## config.mk

```make
export PLATFORM = ihp-sg13g2
export DESIGN_NAME = pa_soc_wbu
export DESIGN_NICKNAME = d
export VERILOG_FILES = /design/src/rtl/pa_soc_wbu_pkg.sv /design/src/rtl/pa_soc_wbu_ldext.sv /design/src/rtl/pa_soc_wbu.sv
export SDC_FILE = /design/constraint.sdc
export NUM_CORES = 1
export LEC_CHECK = 0
export BUFFER_PORTS_ARGS = -buffer_cell sg13g2_buf_2
export CORE_ASPECT_RATIO = 0.5
export CORE_UTILIZATION = 50
export DETAILED_ROUTE_END_ITERATION = 10
export PLACE_DENSITY = 0.91
export SLEW_MARGIN = 20
export SYNTH_ARGS = -nofsm -noshare
export SYNTH_HDL_FRONTEND = slang
export SYNTH_SLANG_ARGS = --single-unit
```

## constraint.sdc

```tcl
create_clock -name clk_i -period 1.6 [get_ports clk_i]
set_input_delay 0.32 -clock clk_i [delete_from_list [all_inputs] [get_ports clk_i]]
set_output_delay 0.32 -clock clk_i [all_outputs]
set_load 0.1 [all_outputs]
```

## src/rtl/pa_soc_wbu_pkg.sv

```systemverilog
// Shared FSM encodings and load-size codes for the writeback unit.
package pa_soc_wbu_pkg;

  typedef enum logic {
    WBU_IDLE = 1'b0,
    WBU_WAIT = 1'b1
  } wbu_state_e;

  localparam logic [1:0] LD_SIZE_BYTE = 2'd0;
  localparam logic [1:0] LD_SIZE_HALF = 2'd1;
  localparam logic [1:0] LD_SIZE_WORD = 2'd2;
  localparam logic [1:0] LD_SIZE_RSVD = 2'd3;

  // Reserved size, odd halfword or unaligned word.
  function automatic logic ld_bad(input logic [1:0] size, input logic [1:0] lo);
    return (size == LD_SIZE_RSVD) ||
           (size == LD_SIZE_HALF && lo[0]) ||
           (size == LD_SIZE_WORD && lo != 2'd0);
  endfunction

endpackage

```

## src/rtl/pa_soc_wbu_ldext.sv

```systemverilog
// Load lane extraction: selects byte/half/word from a little-endian word and
// sign- or zero-extends it; flags illegal size/alignment combinations.
module pa_soc_wbu_ldext
  import pa_soc_wbu_pkg::*;
#(
  parameter int DATA_W = 32
) (
  input  logic [1:0]        size,
  input  logic              sign,
  input  logic [1:0]        lo,
  input  logic [DATA_W-1:0] word,
  output logic [DATA_W-1:0] data,
  output logic              err
);

  logic [7:0]  byte_lane;
  logic [15:0] half_lane;

  assign byte_lane = word[{lo, 3'b000} +: 8];
  assign half_lane = word[{lo[1], 4'b0000} +: 16];
  assign err       = ld_bad(size, lo);

  always_comb begin
    data = word;
    case (size)
      LD_SIZE_BYTE: data = {{(DATA_W-8){sign & byte_lane[7]}}, byte_lane};
      LD_SIZE_HALF: data = {{(DATA_W-16){sign & half_lane[15]}}, half_lane};
      default:      data = word;
    endcase
  end

endmodule

```

## src/rtl/pa_soc_wbu.sv

```systemverilog
// Writeback unit: merges ALU results and one outstanding load onto the register-file
// write port. Define PA_SOC_WBU_FWD_EN to add the forwarding/hazard ports.
module pa_soc_wbu
  import pa_soc_wbu_pkg::*;
#(
  parameter int DATA_W = 32,
  parameter int REG_AW = 5
) (
  input  logic              clk_i,
  input  logic              rst_n_i,
  input  logic              exu_vld,
  output logic              exu_rdy,
  input  logic [REG_AW-1:0] exu_rd_addr,
  input  logic [DATA_W-1:0] exu_rd_data,
  input  logic              ld_req_vld,
  output logic              ld_req_rdy,
  input  logic [REG_AW-1:0] ld_rd_addr,
  input  logic [1:0]        ld_size,
  input  logic              ld_sign,
  input  logic [1:0]        ld_addr_lo,
  input  logic              mem_rsp_vld,
  input  logic [DATA_W-1:0] mem_rsp_data,
  output logic              ld_err,
`ifdef PA_SOC_WBU_FWD_EN
  input  logic [REG_AW-1:0] fwd_rs1_addr,
  input  logic [REG_AW-1:0] fwd_rs2_addr,
  output logic              fwd_rs1_hit,
  output logic              fwd_rs2_hit,
  output logic [DATA_W-1:0] fwd_data,
  output logic              hazard_o,
`endif
  output logic [REG_AW-1:0] rd_addr,
  output logic [DATA_W-1:0] rd_data,
  output logic              rd_data_vld
);

  wbu_state_e        state_reg, state_next;
  logic [REG_AW-1:0] pend_rd_reg;
  logic [1:0]        pend_size_reg, pend_lo_reg;
  logic              pend_sign_reg;
  logic              capture;

  logic [REG_AW-1:0] rd_addr_reg, rd_addr_next;
  logic [DATA_W-1:0] rd_data_reg, rd_data_next;
  logic              rd_vld_reg, rd_vld_next;
  logic              ld_err_reg, ld_err_next;

  // The extractor checks the incoming request in IDLE and decodes the response in WAIT.
  logic              in_wait;
  logic [1:0]        ext_size, ext_lo;
  logic              ext_sign, ext_err;
  logic [DATA_W-1:0] ext_data;

  assign in_wait  = (state_reg == WBU_WAIT);
  assign ext_size = in_wait ? pend_size_reg : ld_size;
  assign ext_lo   = in_wait ? pend_lo_reg   : ld_addr_lo;
  assign ext_sign = in_wait ? pend_sign_reg : ld_sign;

  pa_soc_wbu_ldext #(.DATA_W(DATA_W)) u_ldext (
    .size (ext_size),
    .sign (ext_sign),
    .lo   (ext_lo),
    .word (mem_rsp_data),
    .data (ext_data),
    .err  (ext_err)
  );

  always_comb begin
    state_next   = state_reg;
    exu_rdy      = 1'b1;
    ld_req_rdy   = 1'b0;
    capture      = 1'b0;
    rd_addr_next = rd_addr_reg;
    rd_data_next = rd_data_reg;
    rd_vld_next  = 1'b0;
    ld_err_next  = 1'b0;
    case (state_reg)
      WBU_IDLE: begin
        ld_req_rdy = 1'b1;
        if (ld_req_vld) begin
          if (ext_err) begin
            ld_err_next = 1'b1;
          end else begin
            capture    = 1'b1;
            state_next = WBU_WAIT;
          end
        end
      end
      WBU_WAIT: begin
        if (mem_rsp_vld) begin
          exu_rdy      = 1'b0;
          state_next   = WBU_IDLE;
          rd_vld_next  = (pend_rd_reg != '0);
          rd_addr_next = pend_rd_reg;
          rd_data_next = ext_data;
        end else if (pend_rd_reg != '0 && exu_rd_addr == pend_rd_reg) begin
          exu_rdy = 1'b0;
        end
      end
      default: state_next = WBU_IDLE;
    endcase
    if (exu_vld && exu_rdy) begin
      rd_vld_next  = (exu_rd_addr != '0);
      rd_addr_next = exu_rd_addr;
      rd_data_next = exu_rd_data;
    end
  end

  always_ff @(posedge clk_i or negedge rst_n_i) begin
    if (!rst_n_i) begin
      state_reg <= WBU_IDLE;
    end else begin
      state_reg <= state_next;
    end
  end

  always_ff @(posedge clk_i or negedge rst_n_i) begin
    if (!rst_n_i) begin
      pend_rd_reg   <= '0;
      pend_size_reg <= '0;
      pend_lo_reg   <= '0;
      pend_sign_reg <= 1'b0;
      rd_addr_reg   <= '0;
      rd_data_reg   <= '0;
      rd_vld_reg    <= 1'b0;
      ld_err_reg    <= 1'b0;
    end else begin
      if (capture) begin
        pend_rd_reg   <= ld_rd_addr;
        pend_size_reg <= ld_size;
        pend_lo_reg   <= ld_addr_lo;
        pend_sign_reg <= ld_sign;
      end
      rd_addr_reg <= rd_addr_next;
      rd_data_reg <= rd_data_next;
      rd_vld_reg  <= rd_vld_next;
      ld_err_reg  <= ld_err_next;
    end
  end

  assign rd_addr     = rd_addr_reg;
  assign rd_data     = rd_data_reg;
  assign rd_data_vld = rd_vld_reg;
  assign ld_err      = ld_err_reg;

`ifdef PA_SOC_WBU_FWD_EN
  logic [REG_AW-1:0] fwd_addr [2];
  logic [1:0]        fwd_hit, pend_hit;

  assign fwd_addr[0] = fwd_rs1_addr;
  assign fwd_addr[1] = fwd_rs2_addr;

  for (genvar gi = 0; gi < 2; gi++) begin : g_fwd
    assign fwd_hit[gi]  = rd_vld_reg && (rd_addr_reg != '0) && (fwd_addr[gi] == rd_addr_reg);
    assign pend_hit[gi] = in_wait && (pend_rd_reg != '0) && (fwd_addr[gi] == pend_rd_reg);
  end

  assign fwd_rs1_hit = fwd_hit[0];
  assign fwd_rs2_hit = fwd_hit[1];
  assign fwd_data    = rd_data_reg;
  assign hazard_o    = |pend_hit;
`endif

endmodule
```

# --- Word-level counts from Yosys, hierarchy flattened ---
# Index checks and enable logic that the tools add are counted.
word_totals:
  out_inout_bits: 41
  word_cells: 56
  register_bits: 50
classes:
  muxes: 25
  n_reduce_logical: 13
  n_eq_ne: 4
  n_bitwise: 3
  n_shift: 2
op_table:
  columns: ["cell", "n"]
  rows:
  - ["two-way mux 32 bit", 3]
  - ["one-hot mux 32 bit (2 select lines)", 1]
  - ["variable part select 32 x 6 -> 16 bit", 1]
  - ["variable part select 32 x 6 -> 8 bit", 1]
  - ["two-way mux 1 bit", 15]
  - ["two-way mux 5 bit", 3]
  - ["nonzero test 5 bit", 2]
  - ["nonzero test 2 bit", 3]
  - ["== test 5 bit", 1]
  - ["== test 2 bit (second input constant)", 2]
  - ["logical AND 1 bit", 4]
  - ["two-way mux 2 bit", 2]
  - ["AND 1 bit", 2]
  - ["== test 2 x 1 -> 1 bit (second input constant)", 1]
  - ["logical NOT 2 bit", 1]
  - ["logical OR 1 bit", 2]
  - ["one-hot mux 1 bit (2 select lines)", 1]
  - ["AND reduction 2 bit", 1]
  - ["inverter 1 bit", 1]

# --- Longest topological paths before layout ---
# Gate-level depths: netlist (run 1).
logic_depth:
  depth_word: 8
  depth_mapped: 10

# --- Modules after synthesis ---
# A second synthesis (run 1) with hierarchy kept.
unflattened:
  hier_cells: 473
  area_unflattened_um2: 6863.2
by_module_without_submodules:
  columns: ["mod", "instances", "seq_area_each_um2", "cells_each", "area_each_um2"]
  rows:
  - ["pa_soc_wbu", 1, 2449.4, 357, 5666.4]
  - ["pa_soc_wbu_ldext", 1, 0.0, 116, 1196.9]

# --- Worst setup path after synthesis (run 1) ---
# Ideal clock, no wire load.
synth_timing:
  kind: "flip-flop to flip-flop"
  start: "reg state_reg (netlist: in_wait)"
  end: "reg rd_data_reg[10] (netlist: rd_data[10])"
  period_less_slack_ns: 2.124
  path_stages_with_launch: 7
  setup_ns: 0.172
  arrival_time_ns: 1.952
  slack_ns: -0.524
  path_buffers: 2
  path_cell_list: "dfrbpq_1 buf_4 inv_1 nor2_1 buf_1 nor2_1 a221oi_1"
synth_lines:
  columns: ["item", "line_no", "rtl"]
  rows:
  - ["from (decl)", "pa_soc_wbu.sv:37", "wbu_state_e state_reg, state_next;"]
  - ["from (signal assigned)", "pa_soc_wbu.sv:113", "state_reg <= state_next;"]
  - ["two-way mux 1 bit (*)", "pa_soc_wbu.sv:77", "case (state_reg)"]
  - ["via exu_rdy", "pa_soc_wbu.sv:12", "output logic exu_rdy,"]
  - ["logical AND 1 bit (*)", "pa_soc_wbu.sv:102", "if (exu_vld && exu_rdy) begin"]
  - ["nonzero test 2 bit (no line)", null, null]
  - ["AND reduction 2 bit (no line)", null, null]
  - ["to (signal assigned)", "pa_soc_wbu.sv:135", "rd_data_reg <= rd_data_next;"]
  - ["to (decl)", "pa_soc_wbu.sv:44", "logic [DATA_W-1:0] rd_data_reg, rd_data_next;"]
# The timed path passes the listed nets; every way through them passes the cells marked *. The select of a mux whose other input is x is not followed.
# A chain may end at the register's enable or synchronous reset.

# --- Final worst setup path (run 1) ---
layout_timing:
  start: "reg pend_rd_reg[0]"
  end: "out exu_rdy"
layout_between:
  elab_chain_cells: 5
layout_rtl:
  columns: ["item", "line_no", "rtl"]
  rows:
  - ["from (decl)", "pa_soc_wbu.sv:38", "logic [REG_AW-1:0] pend_rd_reg;"]
  - ["from (signal assigned)", "pa_soc_wbu.sv:129", "pend_rd_reg <= ld_rd_addr;"]
  - ["== test 5 bit / nonzero test 5 bit (equally long branches)", "pa_soc_wbu.sv:96", "end else if (pend_rd_reg != '0 && exu_rd_addr == pend_rd_reg) begin"]
  - ["logical AND 1 bit (*)", "pa_soc_wbu.sv:96", null]
  - ["two-way mux 1 bit (*)", "pa_soc_wbu.sv:96", null]
  - ["two-way mux 1 bit (*)", "pa_soc_wbu.sv:90", "if (mem_rsp_vld) begin"]
  - ["two-way mux 1 bit (*)", "pa_soc_wbu.sv:77", null]
  - ["to (decl)", "pa_soc_wbu.sv:12", null]
# Every way passes the cells marked *; elsewhere a longest branch is shown, timed or not.

==> results.sh, run 1 <==
export IMPL_worstSetupEndpointType="primary output"
export IMPL_p_leak_nw=269
export IMPL_cts_clk_slew_worst_paths_ns=0.03
export IMPL_final_cell_mix="buf_2 (131), dfrbpq_1 (49), inv_1 (46), o21ai_1 (37), buf_1 (35)"
export IMPL_hold_viol_final=0
export IMPL_tap_cell_count=0
export IMPL_yosysWarnings=1
export IMPL_worstHoldPathCells=2
export IMPL_drtAntennaViolNets=0
export IMPL_drv_cap=0
export IMPL_cts_root_buf="buf_8"
export IMPL_synth_top_area_cell="dfrbpq_1"
export IMPL_portBuffers=124
export IMPL_wl_metal3_um=5600
export IMPL_criticalPathCategory="reg -> out"
export IMPL_metal3_usage_pct=13.4
export IMPL_antenna_cells=0
export IMPL_grt_max_degree=9
export IMPL_hp_start="rd_addr[1]$_DFFE_PN0P_"
export IMPL_slew_violations=0
export IMPL_r2r_end="rd_data[28]$_DFFE_PN0P_"
export IMPL_drt_metal2_wl_um=7810
export IMPL_cp_start_kind="flip-flop"
export IMPL_rsz0062_at_grt="false"
export IMPL_cts_tree="built"
export IMPL_r2r_setup_slack_ns=0.12
export IMPL_boundaryPins=125
export IMPL_path_max_fanout=4
export IMPL_period_share_pct=93.8
export IMPL_layout_drive_gt1_share_pct=28.7
export IMPL_slew_limit_headroom_pct=87.1
export IMPL_p_per_area_mw_per_mm2=923
export IMPL_ctsHoldBuffers=0
export IMPL_post_drt_via_cell_ratio=6.07
export IMPL_coreArea_mm2=0.0107
export IMPL_h_tree_depth=3
export IMPL_min_to="rd_addr[1]$_DFFE_PN0P_"
export IMPL_area_growth_pct=29.1
export IMPL_cp_data_required_time_ns=1.28
export IMPL_ff2ff_path_depth=8
export IMPL_hpwl_um=11800
export IMPL_cts_sinks=50
export IMPL_syn_nets=449
export IMPL_nNetsFinal=609
export IMPL_grtUsageTotal_pct=9.33
export IMPL_worstPathArrival_ns=1.18
export IMPL_cts_buffer_depth=2
export IMPL_ys_ff_latch=50
export IMPL_wl_per_cell_um=26.5
export IMPL_ir_drop_uv=6530
export IMPL_grt_pass1_wl_um=21400
export IMPL_reg2reg_from="pend_rd_reg[0]$_DFFE_PN0P_"
export IMPL_synth_cell_types=26
export IMPL_die_height_um=109
export IMPL_vias=3213
export IMPL_setup_violations=0
export IMPL_grt_util_metal2_pct=24.9
export IMPL_clock_latency_ns=0.18
export IMPL_fmax_mhz=666
export IMPL_grt_pass1_vias=3163
export IMPL_cts_buffers=9
export IMPL_total_power_mw=6.61
export IMPL_drt_total_wl_um=14000
export IMPL_busiest_layer="Metal2"
export IMPL_dr_wl_metal4_um=600
export IMPL_grt_overflow=0
export IMPL_place_congestion=0.490
export IMPL_syn_avg_cell_area_um2=15.2
export IMPL_first_pass_iters=4
export IMPL_die_x_um=184
export IMPL_status="completed"
export IMPL_skew_ns=0.00422
export IMPL_max_slew_worst_pin_slew_ns=0.322
export IMPL_row_count=19
export IMPL_start_util_pct=52.0
export IMPL_use_metal4_pct=0.336
export IMPL_syn_inst=365
export IMPL_drv_fanout=0
export IMPL_yosysSeqAreaShare_pct=44.2
export IMPL_drc=0
export IMPL_syn_area_mm2=0.00554
export IMPL_antenna_found_initial=0
export IMPL_worst_hold_path_type="reg -> reg"
export IMPL_largest_register_ffs=32
export IMPL_synth_area_leaders="dfrbpq_1 (44%), a221oi_1 (8.6%), o21ai_1 (6.1%)"
export IMPL_die_area_mm2=0.0201
export IMPL_min_period_ns=1.50
export IMPL_drt_iter0_drc=262
export IMPL_tns_ns=0
export IMPL_ys_flop_type="dfrbpq_1"
export IMPL_final_common_cell="buf_2"
export IMPL_synth_top_area_share_pct=44.2
-- how the worst max path moves through the flow --
stage,from,to,slack [ns]
finish,pend_rd_reg[0]$_DFFE_PN0P_,exu_rdy,0.1
CTS,in_wait$_DFF_PN0_,exu_rdy,0.04
global placement,exu_rd_addr[4],rd_data[14]$_DFFE_PN0P_,0.08
global route,pend_rd_reg[0]$_DFFE_PN0P_,exu_rdy,0.01
detailed placement,ld_addr_lo[1],rd_data[22]$_DFFE_PN0P_,0.03
floorplan,in_wait$_DFF_PN0_,exu_rdy,0.1
-- kinds of logic (layout without fill, tap and decap cells) --
kind of cell | Yosys count | after routing | synth area share [%]
and+or+nand+nor | 117 | 117 | 19.2
AOI/OAI and AO/OA | 115 | 115 | 22.7
buffers and inverters | 62 | 226 | 7.30
DFF | 50 | 50 | 44.2
muxes | 17 | 17 | 5.57
xor gates and xnor gates | 4 | 4 | 1.05
-- routing by layer --
layer	up-vias	share of wire, %
Metal5	-	0
Metal4	0	4.3
Metal3	117	40
Metal2	1437	56
Metal1	1659	-
-- what timing repair did --
item	CTS	global route
setup endpoints to repair	0	15
gates resized for setup	0	6
setup buffers	0	2
hold endpoints to repair	0	0
-- cells in the mapped netlist (all sizes together), types with 2 or more instances --
| cell type | n |
|---|---|
| or4 | 2 |
| dfrbpq | 50 |
| xnor2 | 4 |
| nor2b | 14 |
| or3 | 8 |
| a221oi | 33 |
| a21o | 2 |
| nand2b | 29 |
| a21oi | 29 |
| nor2 | 13 |
| nand2 | 16 |
| and2 | 19 |
| inv | 41 |
| o21ai | 37 |
| nor3 | 12 |
| a22oi | 14 |
| buf | 21 |
| mux2 | 17 |
-- worst max-delay path: stages, from the launching register on --
cell      delay, ns
dfrbpq_1       0.22
xnor2_1        0.12
nand4_1        0.18
nor3_2         0.24
nor2_2         0.13
buf_16         0.11
-- report_power, final --
part | internal [mW] | switching [mW] | total (mW)
registers | 2.43 | 0.273 | 2.70
logic | 0.907 | 2.27 | 3.17
clock network | 0.425 | 0.307 | 0.732
-- per-stage QoR --
step	area (µm²)	instances	utilization, %	worst slack, ns	hold slack (ns)
global placement	6880	512	64.6	0.0829	0.278
finish	7150	529	67.2	0.0992	0.285
global route	7150	529	67.2	0.0115	0.314
floorplan	5550	365	-	0.0987	0.316
CTS	7120	527	66.9	0.0395	0.290
detailed placement	6880	512	64.6	0.0279	0.280
-- layout make-up --
class                   instances  area (µm²)
fillers                       523        3500
multi-input cells             253        2700
flip-flops and latches         50        2450
repair buffers                170        1530
inverters                      41         225
clock buffers                   9         212
clock inverters                 6        32.7
Note: power is estimated with default switching activity, not from simulation.
==> run 2, diff against run 1 <==
--- a/config.mk
+++ b/config.mk
@@ -6,7 +6,7 @@
 export NUM_CORES = 1
 export LEC_CHECK = 0
 export BUFFER_PORTS_ARGS = -buffer_cell sg13g2_buf_2
-export CORE_ASPECT_RATIO = 0.5
+export CORE_ASPECT_RATIO = 0.9
 export CORE_UTILIZATION = 50
 export DETAILED_ROUTE_END_ITERATION = 10
 export PLACE_DENSITY = 0.91
==> results.sh, run 2 (same netlist as run 1, synthesis figures left out) <==
export IMPL_placed_area_mm2=0.00689
export IMPL_final_cell_mix="buf_2 (132), dfrbpq_1 (50), inv_1 (46), buf_1 (38), o21ai_1 (37)"
export IMPL_period_share_pct=94.9
export IMPL_slew_violations=0
export IMPL_ir_drop_uv=10800
export IMPL_fmax_mhz=659
export IMPL_setup_violations=0
export IMPL_h_tree_depth=3
export IMPL_worstPathArrival_ns=1.63
export IMPL_cts_buffer_depth=2
export IMPL_drt_total_wl_um=15200
export IMPL_path_max_fanout=5
export IMPL_worstHoldPathCells=2
export IMPL_nNetsFinal=612
export IMPL_hpwl_um=12600
export IMPL_grt_max_degree=9
export IMPL_antenna_cells=0
export IMPL_vias=3463
export IMPL_worst_hold_path_type="in -> reg"
export IMPL_layout_drive_gt1_share_pct=28.2
export IMPL_min_period_ns=1.52
export IMPL_cts_tree="built"
export IMPL_cp_data_required_time_ns=1.71
export IMPL_worstSetupEndpointType="flip-flop"
export IMPL_die_area_mm2=0.0197
export IMPL_tns_ns=0
export IMPL_drtAntennaViolNets=0
export IMPL_grtUsageTotal_pct=10.3
export IMPL_die_height_um=135
export IMPL_fin_util_pct=65.4
export IMPL_cp_start_kind="flip-flop"
export IMPL_ff2ff_path_depth=10
export IMPL_p_per_area_mw_per_mm2=909
export IMPL_drc=0
export IMPL_row_count=26
export IMPL_cts_buffers=9
export IMPL_place_congestion=0.526
export IMPL_coreArea_mm2=0.0109
export IMPL_final_common_cell="buf_2"
export IMPL_n_fill_cell=559
export IMPL_drv_fanout=0
export IMPL_status="completed"
export IMPL_max_slew_worst_pin_slew_ns=0.334
export IMPL_start_util_pct=51.1
export IMPL_drt_iter0_drc=346
export IMPL_boundaryPins=125
export IMPL_first_pass_iters=5
export IMPL_drv_cap=0
export IMPL_clock_latency_ns=0.24
export IMPL_tap_cell_count=0
export IMPL_slew_limit_headroom_pct=86.7
export IMPL_die_x_um=146
export IMPL_criticalPathCategory="reg -> reg"
export IMPL_p_leak_nw=279
export IMPL_cts_root_buf="buf_4"
export IMPL_fin_area_mm2=0.00709
export IMPL_portBuffers=124
export IMPL_wl_per_cell_um=28.5
export IMPL_antenna_found_initial=0
export IMPL_post_drt_via_cell_ratio=6.51
export IMPL_ctsHoldBuffers=0
export IMPL_hold_viol_final=0
export IMPL_cts_clk_slew_worst_paths_ns=0.06
export IMPL_cts_sinks=50
export IMPL_grt_overflow=0
export IMPL_r2r_setup_slack_ns=0.08
export IMPL_largest_register_ffs=32
export IMPL_grt_pass1_vias=3293
export IMPL_area_growth_pct=28.0
export IMPL_skew_ns=0.00865
export IMPL_grt_pass1_wl_um=22500
==> run 2: critical path, stage by stage (launching register included) <==
cell	delay [ns]
dfrbpq_1	0.24
xnor2_1	0.11
nand4_1	0.14
buf_2	0.12
nor3_2	0.12
buf_2	0.12
buf_1	0.08
nor2_2	0.05
buf_1	0.12
a221oi_1	0.19
nand2b_1	0.12
==> run 2: routing by layer <==
| layer | track usage [%] | share of wire, % | wire length, µm |
|---|---|---|---|
| Metal2 | 28.7 | 52 | 7870 |
| Metal3 | 14.3 | 40 | 6140 |
| Metal4 | 0.244 | 7.4 | 1130 |
| Metal5 | 0 | 0.13 | 20 |
==> run 2: metrics by stage <==
| stage | power, mW | setup WS, ns | hold slack [ns] | instances |
|---|---|---|---|---|
| 2_1_floorplan | 5.10 | 0.0987 | 0.316 | 365 |
| 3_3_place_gp | 5.82 | 0.0551 | 0.277 | 514 |
| 3_5_place_dp | 5.92 | -0.0548 | 0.285 | 514 |
| 4_1_cts | 6.42 | 0.00556 | 0.263 | 529 |
| 5_1_grt | 6.70 | -0.00614 | 0.249 | 532 |
| 6_report | 6.45 | 0.0820 | 0.268 | 532 |
==> run 2: final timing paths <==
check                                      startpoint                   endpoint
setup / recovery           pend_rd_reg[4]$_DFFE_PN0P_    rd_data[17]$_DFFE_PN0P_
hold / removal                                ld_sign  pend_sign_reg$_DFFE_PN0P_
hold reg to reg                rd_addr[3]$_DFFE_PN0P_     rd_addr[3]$_DFFE_PN0P_
setup reg to reg           pend_rd_reg[4]$_DFFE_PN0P_    rd_data[17]$_DFFE_PN0P_
min in group asynchronous                     rst_n_i    rd_data[18]$_DFFE_PN0P_
max in group asynchronous                     rst_n_i    rd_data[24]$_DFFE_PN0P_
==> run 2: cell type report <==
class / count / area (µm²) / area share, %
Timing Repair Buffer: 173 / 1560 / 21.9
Inverter: 41 / 225 / 3.17
Clock buffer: 9 / 131 / 1.84
Sequential cell: 50 / 2450 / 34.5
Clock inverter: 6 / 32.7 / 0.460
Multi-Input combinational cell: 253 / 2700 / 38.1
==> run 2: power breakdown <==
group	total, mW	switching [mW]	internal (mW)
combinational	3.24	2.32	0.914
clock	0.508	0.289	0.219
sequential	2.70	0.284	2.42
total	6.45	2.90	3.55
==> run 2: what timing repair did <==
item                                   4_1_cts  5_1_grt
resized for setup                            0        3
setup endpoints to repair                    0       14
endpoints found under the hold margin        0        0
setup buffers                                0        3
==> run 3, diff against run 2 <==
--- a/config.mk
+++ b/config.mk
@@ -10,6 +10,7 @@
 export CORE_UTILIZATION = 50
 export DETAILED_ROUTE_END_ITERATION = 10
 export PLACE_DENSITY = 0.91
+export REMOVE_ABC_BUFFERS = 1
 export SLEW_MARGIN = 20
 export SYNTH_ARGS = -nofsm -noshare
 export SYNTH_HDL_FRONTEND = slang
==> results.sh, run 3 (same netlist as run 1, synthesis figures left out) <==
export IMPL_fmax_mhz=674
export IMPL_p_leak_nw=281
export IMPL_cpMaxStageDelayCell="or4_1"
export IMPL_regArea_mm2=0.00246
export IMPL_criticalPathCategory="reg -> out"
export IMPL_area_growth_pct=29.1
export IMPL_cts_buffers=9
export IMPL_setup_violations=0
export IMPL_fin_area_mm2=0.00715
export IMPL_ctsHoldBuffers=0
export IMPL_worstSetupEndpointType="primary output"
export IMPL_row_count=26
export IMPL_vias=3372
export IMPL_nNetsFinal=618
export IMPL_cts_clk_slew_worst_paths_ns=0.05
export IMPL_cts_tree="built"
export IMPL_grt_overflow=0
export IMPL_worstPathArrival_ns=1.16
export IMPL_final_cell_mix="buf_2 (128), inv_1 (47), buf_1 (47), dfrbpq_1 (45), o21ai_1 (37)"
export IMPL_multi_input_area_mm2=0.00270
export IMPL_antenna_cells=0
export IMPL_slew_violations=0
export IMPL_coreArea_mm2=0.0109
export IMPL_drc=0
export IMPL_cts_root_buf="buf_4"
export IMPL_skew_ns=0.00458
export IMPL_worst_hold_path_type="in -> async"
export IMPL_cts_sinks=50
export IMPL_crit_buf_inv=1
export IMPL_period_share_pct=92.8
export IMPL_antenna_found_initial=0
export IMPL_wl_per_cell_um=28.6
export IMPL_layout_drive_gt1_share_pct=28.1
export IMPL_place_congestion=0.548
export IMPL_largest_register_ffs=32
export IMPL_grt_pass1_vias=3506
export IMPL_clock_latency_ns=0.23
export IMPL_start_util_pct=51.1
export IMPL_portBuffers=124
export IMPL_max_slew_worst_pin_slew_ns=0.284
export IMPL_die_area_mm2=0.0197
export IMPL_n_fill_cell=545
export IMPL_place_inst=522
export IMPL_cp_start_kind="flip-flop"
export IMPL_grtUsageTotal_pct=10.7
export IMPL_boundaryPins=125
export IMPL_drt_total_wl_um=15400
export IMPL_cp_data_required_time_ns=1.28
export IMPL_drt_iter0_drc=377
export IMPL_path_max_fanout=4
export IMPL_rsz0062_at_grt="false"
export IMPL_drv_cap=0
export IMPL_h_tree_depth=3
export IMPL_path_cells="or4_1 -> a21oi_1 -> nor3_2 -> nor2_2 -> buf_16"
export IMPL_final_cells=538
export IMPL_cts_buffer_depth=2
export IMPL_drv_fanout=0
export IMPL_grt_max_degree=9
export IMPL_drtAntennaViolNets=0
export IMPL_status="completed"
export IMPL_tap_cell_count=0
export IMPL_die_x_um=146
export IMPL_slew_limit_headroom_pct=88.7
export IMPL_fin_util_pct=65.9
export IMPL_ir_drop_uv=12000
export IMPL_final_common_cell="buf_2"
export IMPL_die_height_um=135
export IMPL_grt_pass1_wl_um=23600
export IMPL_cpPeakStageDelay_ns=0.23
export IMPL_hpwl_um=12700
export IMPL_p_per_area_mw_per_mm2=903
export IMPL_min_period_ns=1.48
export IMPL_placed_area_mm2=0.00696
export IMPL_post_drt_via_cell_ratio=6.27
export IMPL_first_pass_iters=4
export IMPL_crit_family="simple AND/OR/NAND/NOR gates"
export IMPL_hold_viol_final=0
==> run 3: what timing repair did <==
action	in CTS	in global routing
pin swaps	0	2
setup endpoints to repair	1	25
gates resized for setup	1	7
setup buffers	0	1
==> run 3: metal layers <==
| layer | wire length (µm) | part of all wire [%] | vias up | GRT usage, % |
|---|---|---|---|---|
| Metal1 | - | - | 1670 | - |
| Metal2 | 7740 | 50 | 1540 | 27.8 |
| Metal3 | 6740 | 44 | 159 | 16.1 |
| Metal4 | 906 | 5.9 | 3 | 0.511 |
| Metal5 | 18 | 0.12 | - | 0 |
==> run 3: through the flow <==
| step | hold slack (ns) | total power, mW | TNS (ns) | setup slack (ns) |
|---|---|---|---|---|
| floorplan | 0.316 | 5.04 | -17.96 | -0.764 |
| global placement | 0.275 | 5.83 | 0 | 0.0756 |
| detailed placement | 0.279 | 5.93 | -0.0517 | -0.0415 |
| CTS | 0.260 | 6.43 | 0 | 0.0383 |
| global route | 0.242 | 6.75 | 0 | 0.0142 |
| finish | 0.266 | 6.46 | 0 | 0.116 |
==> run 3: final timing paths <==
kind | from | slack [ns] | end | cells past startpoint
max | pend_rd_reg[1]$_DFFE_PN0P_ | 0.12 | exu_rdy | 5
min | rst_n_i | 0.27 | rd_data[31]$_DFFE_PN0P_ | 1
max reg2reg | in_wait$_DFF_PN0_ | 0.13 | rd_data[14]$_DFFE_PN0P_ | 7
min reg2reg | rd_addr[4]$_DFFE_PN0P_ | 0.29 | rd_addr[4]$_DFFE_PN0P_ | 2
max in group asynchronous | rst_n_i | 0.85 | rd_data[20]$_DFFE_PN0P_ | 3
min in group clk_i | ld_sign | 0.27 | pend_sign_reg$_DFFE_PN0P_ | 2
==> run 3: final cells by class <==
cell class / count / area share (%)
multi-input combinational: 253 / 37.7
sequential: 50 / 34.4
timing repair buffer: 179 / 22.5
inverter: 41 / 3.12
clock buffer: 9 / 1.83
clock inverter: 6 / 0.457
==> run 3: power by group <==
group | internal (mW) | switching, mW
registers | 2.43 | 0.286
clock network | 0.219 | 0.291
logic | 0.924 | 2.31
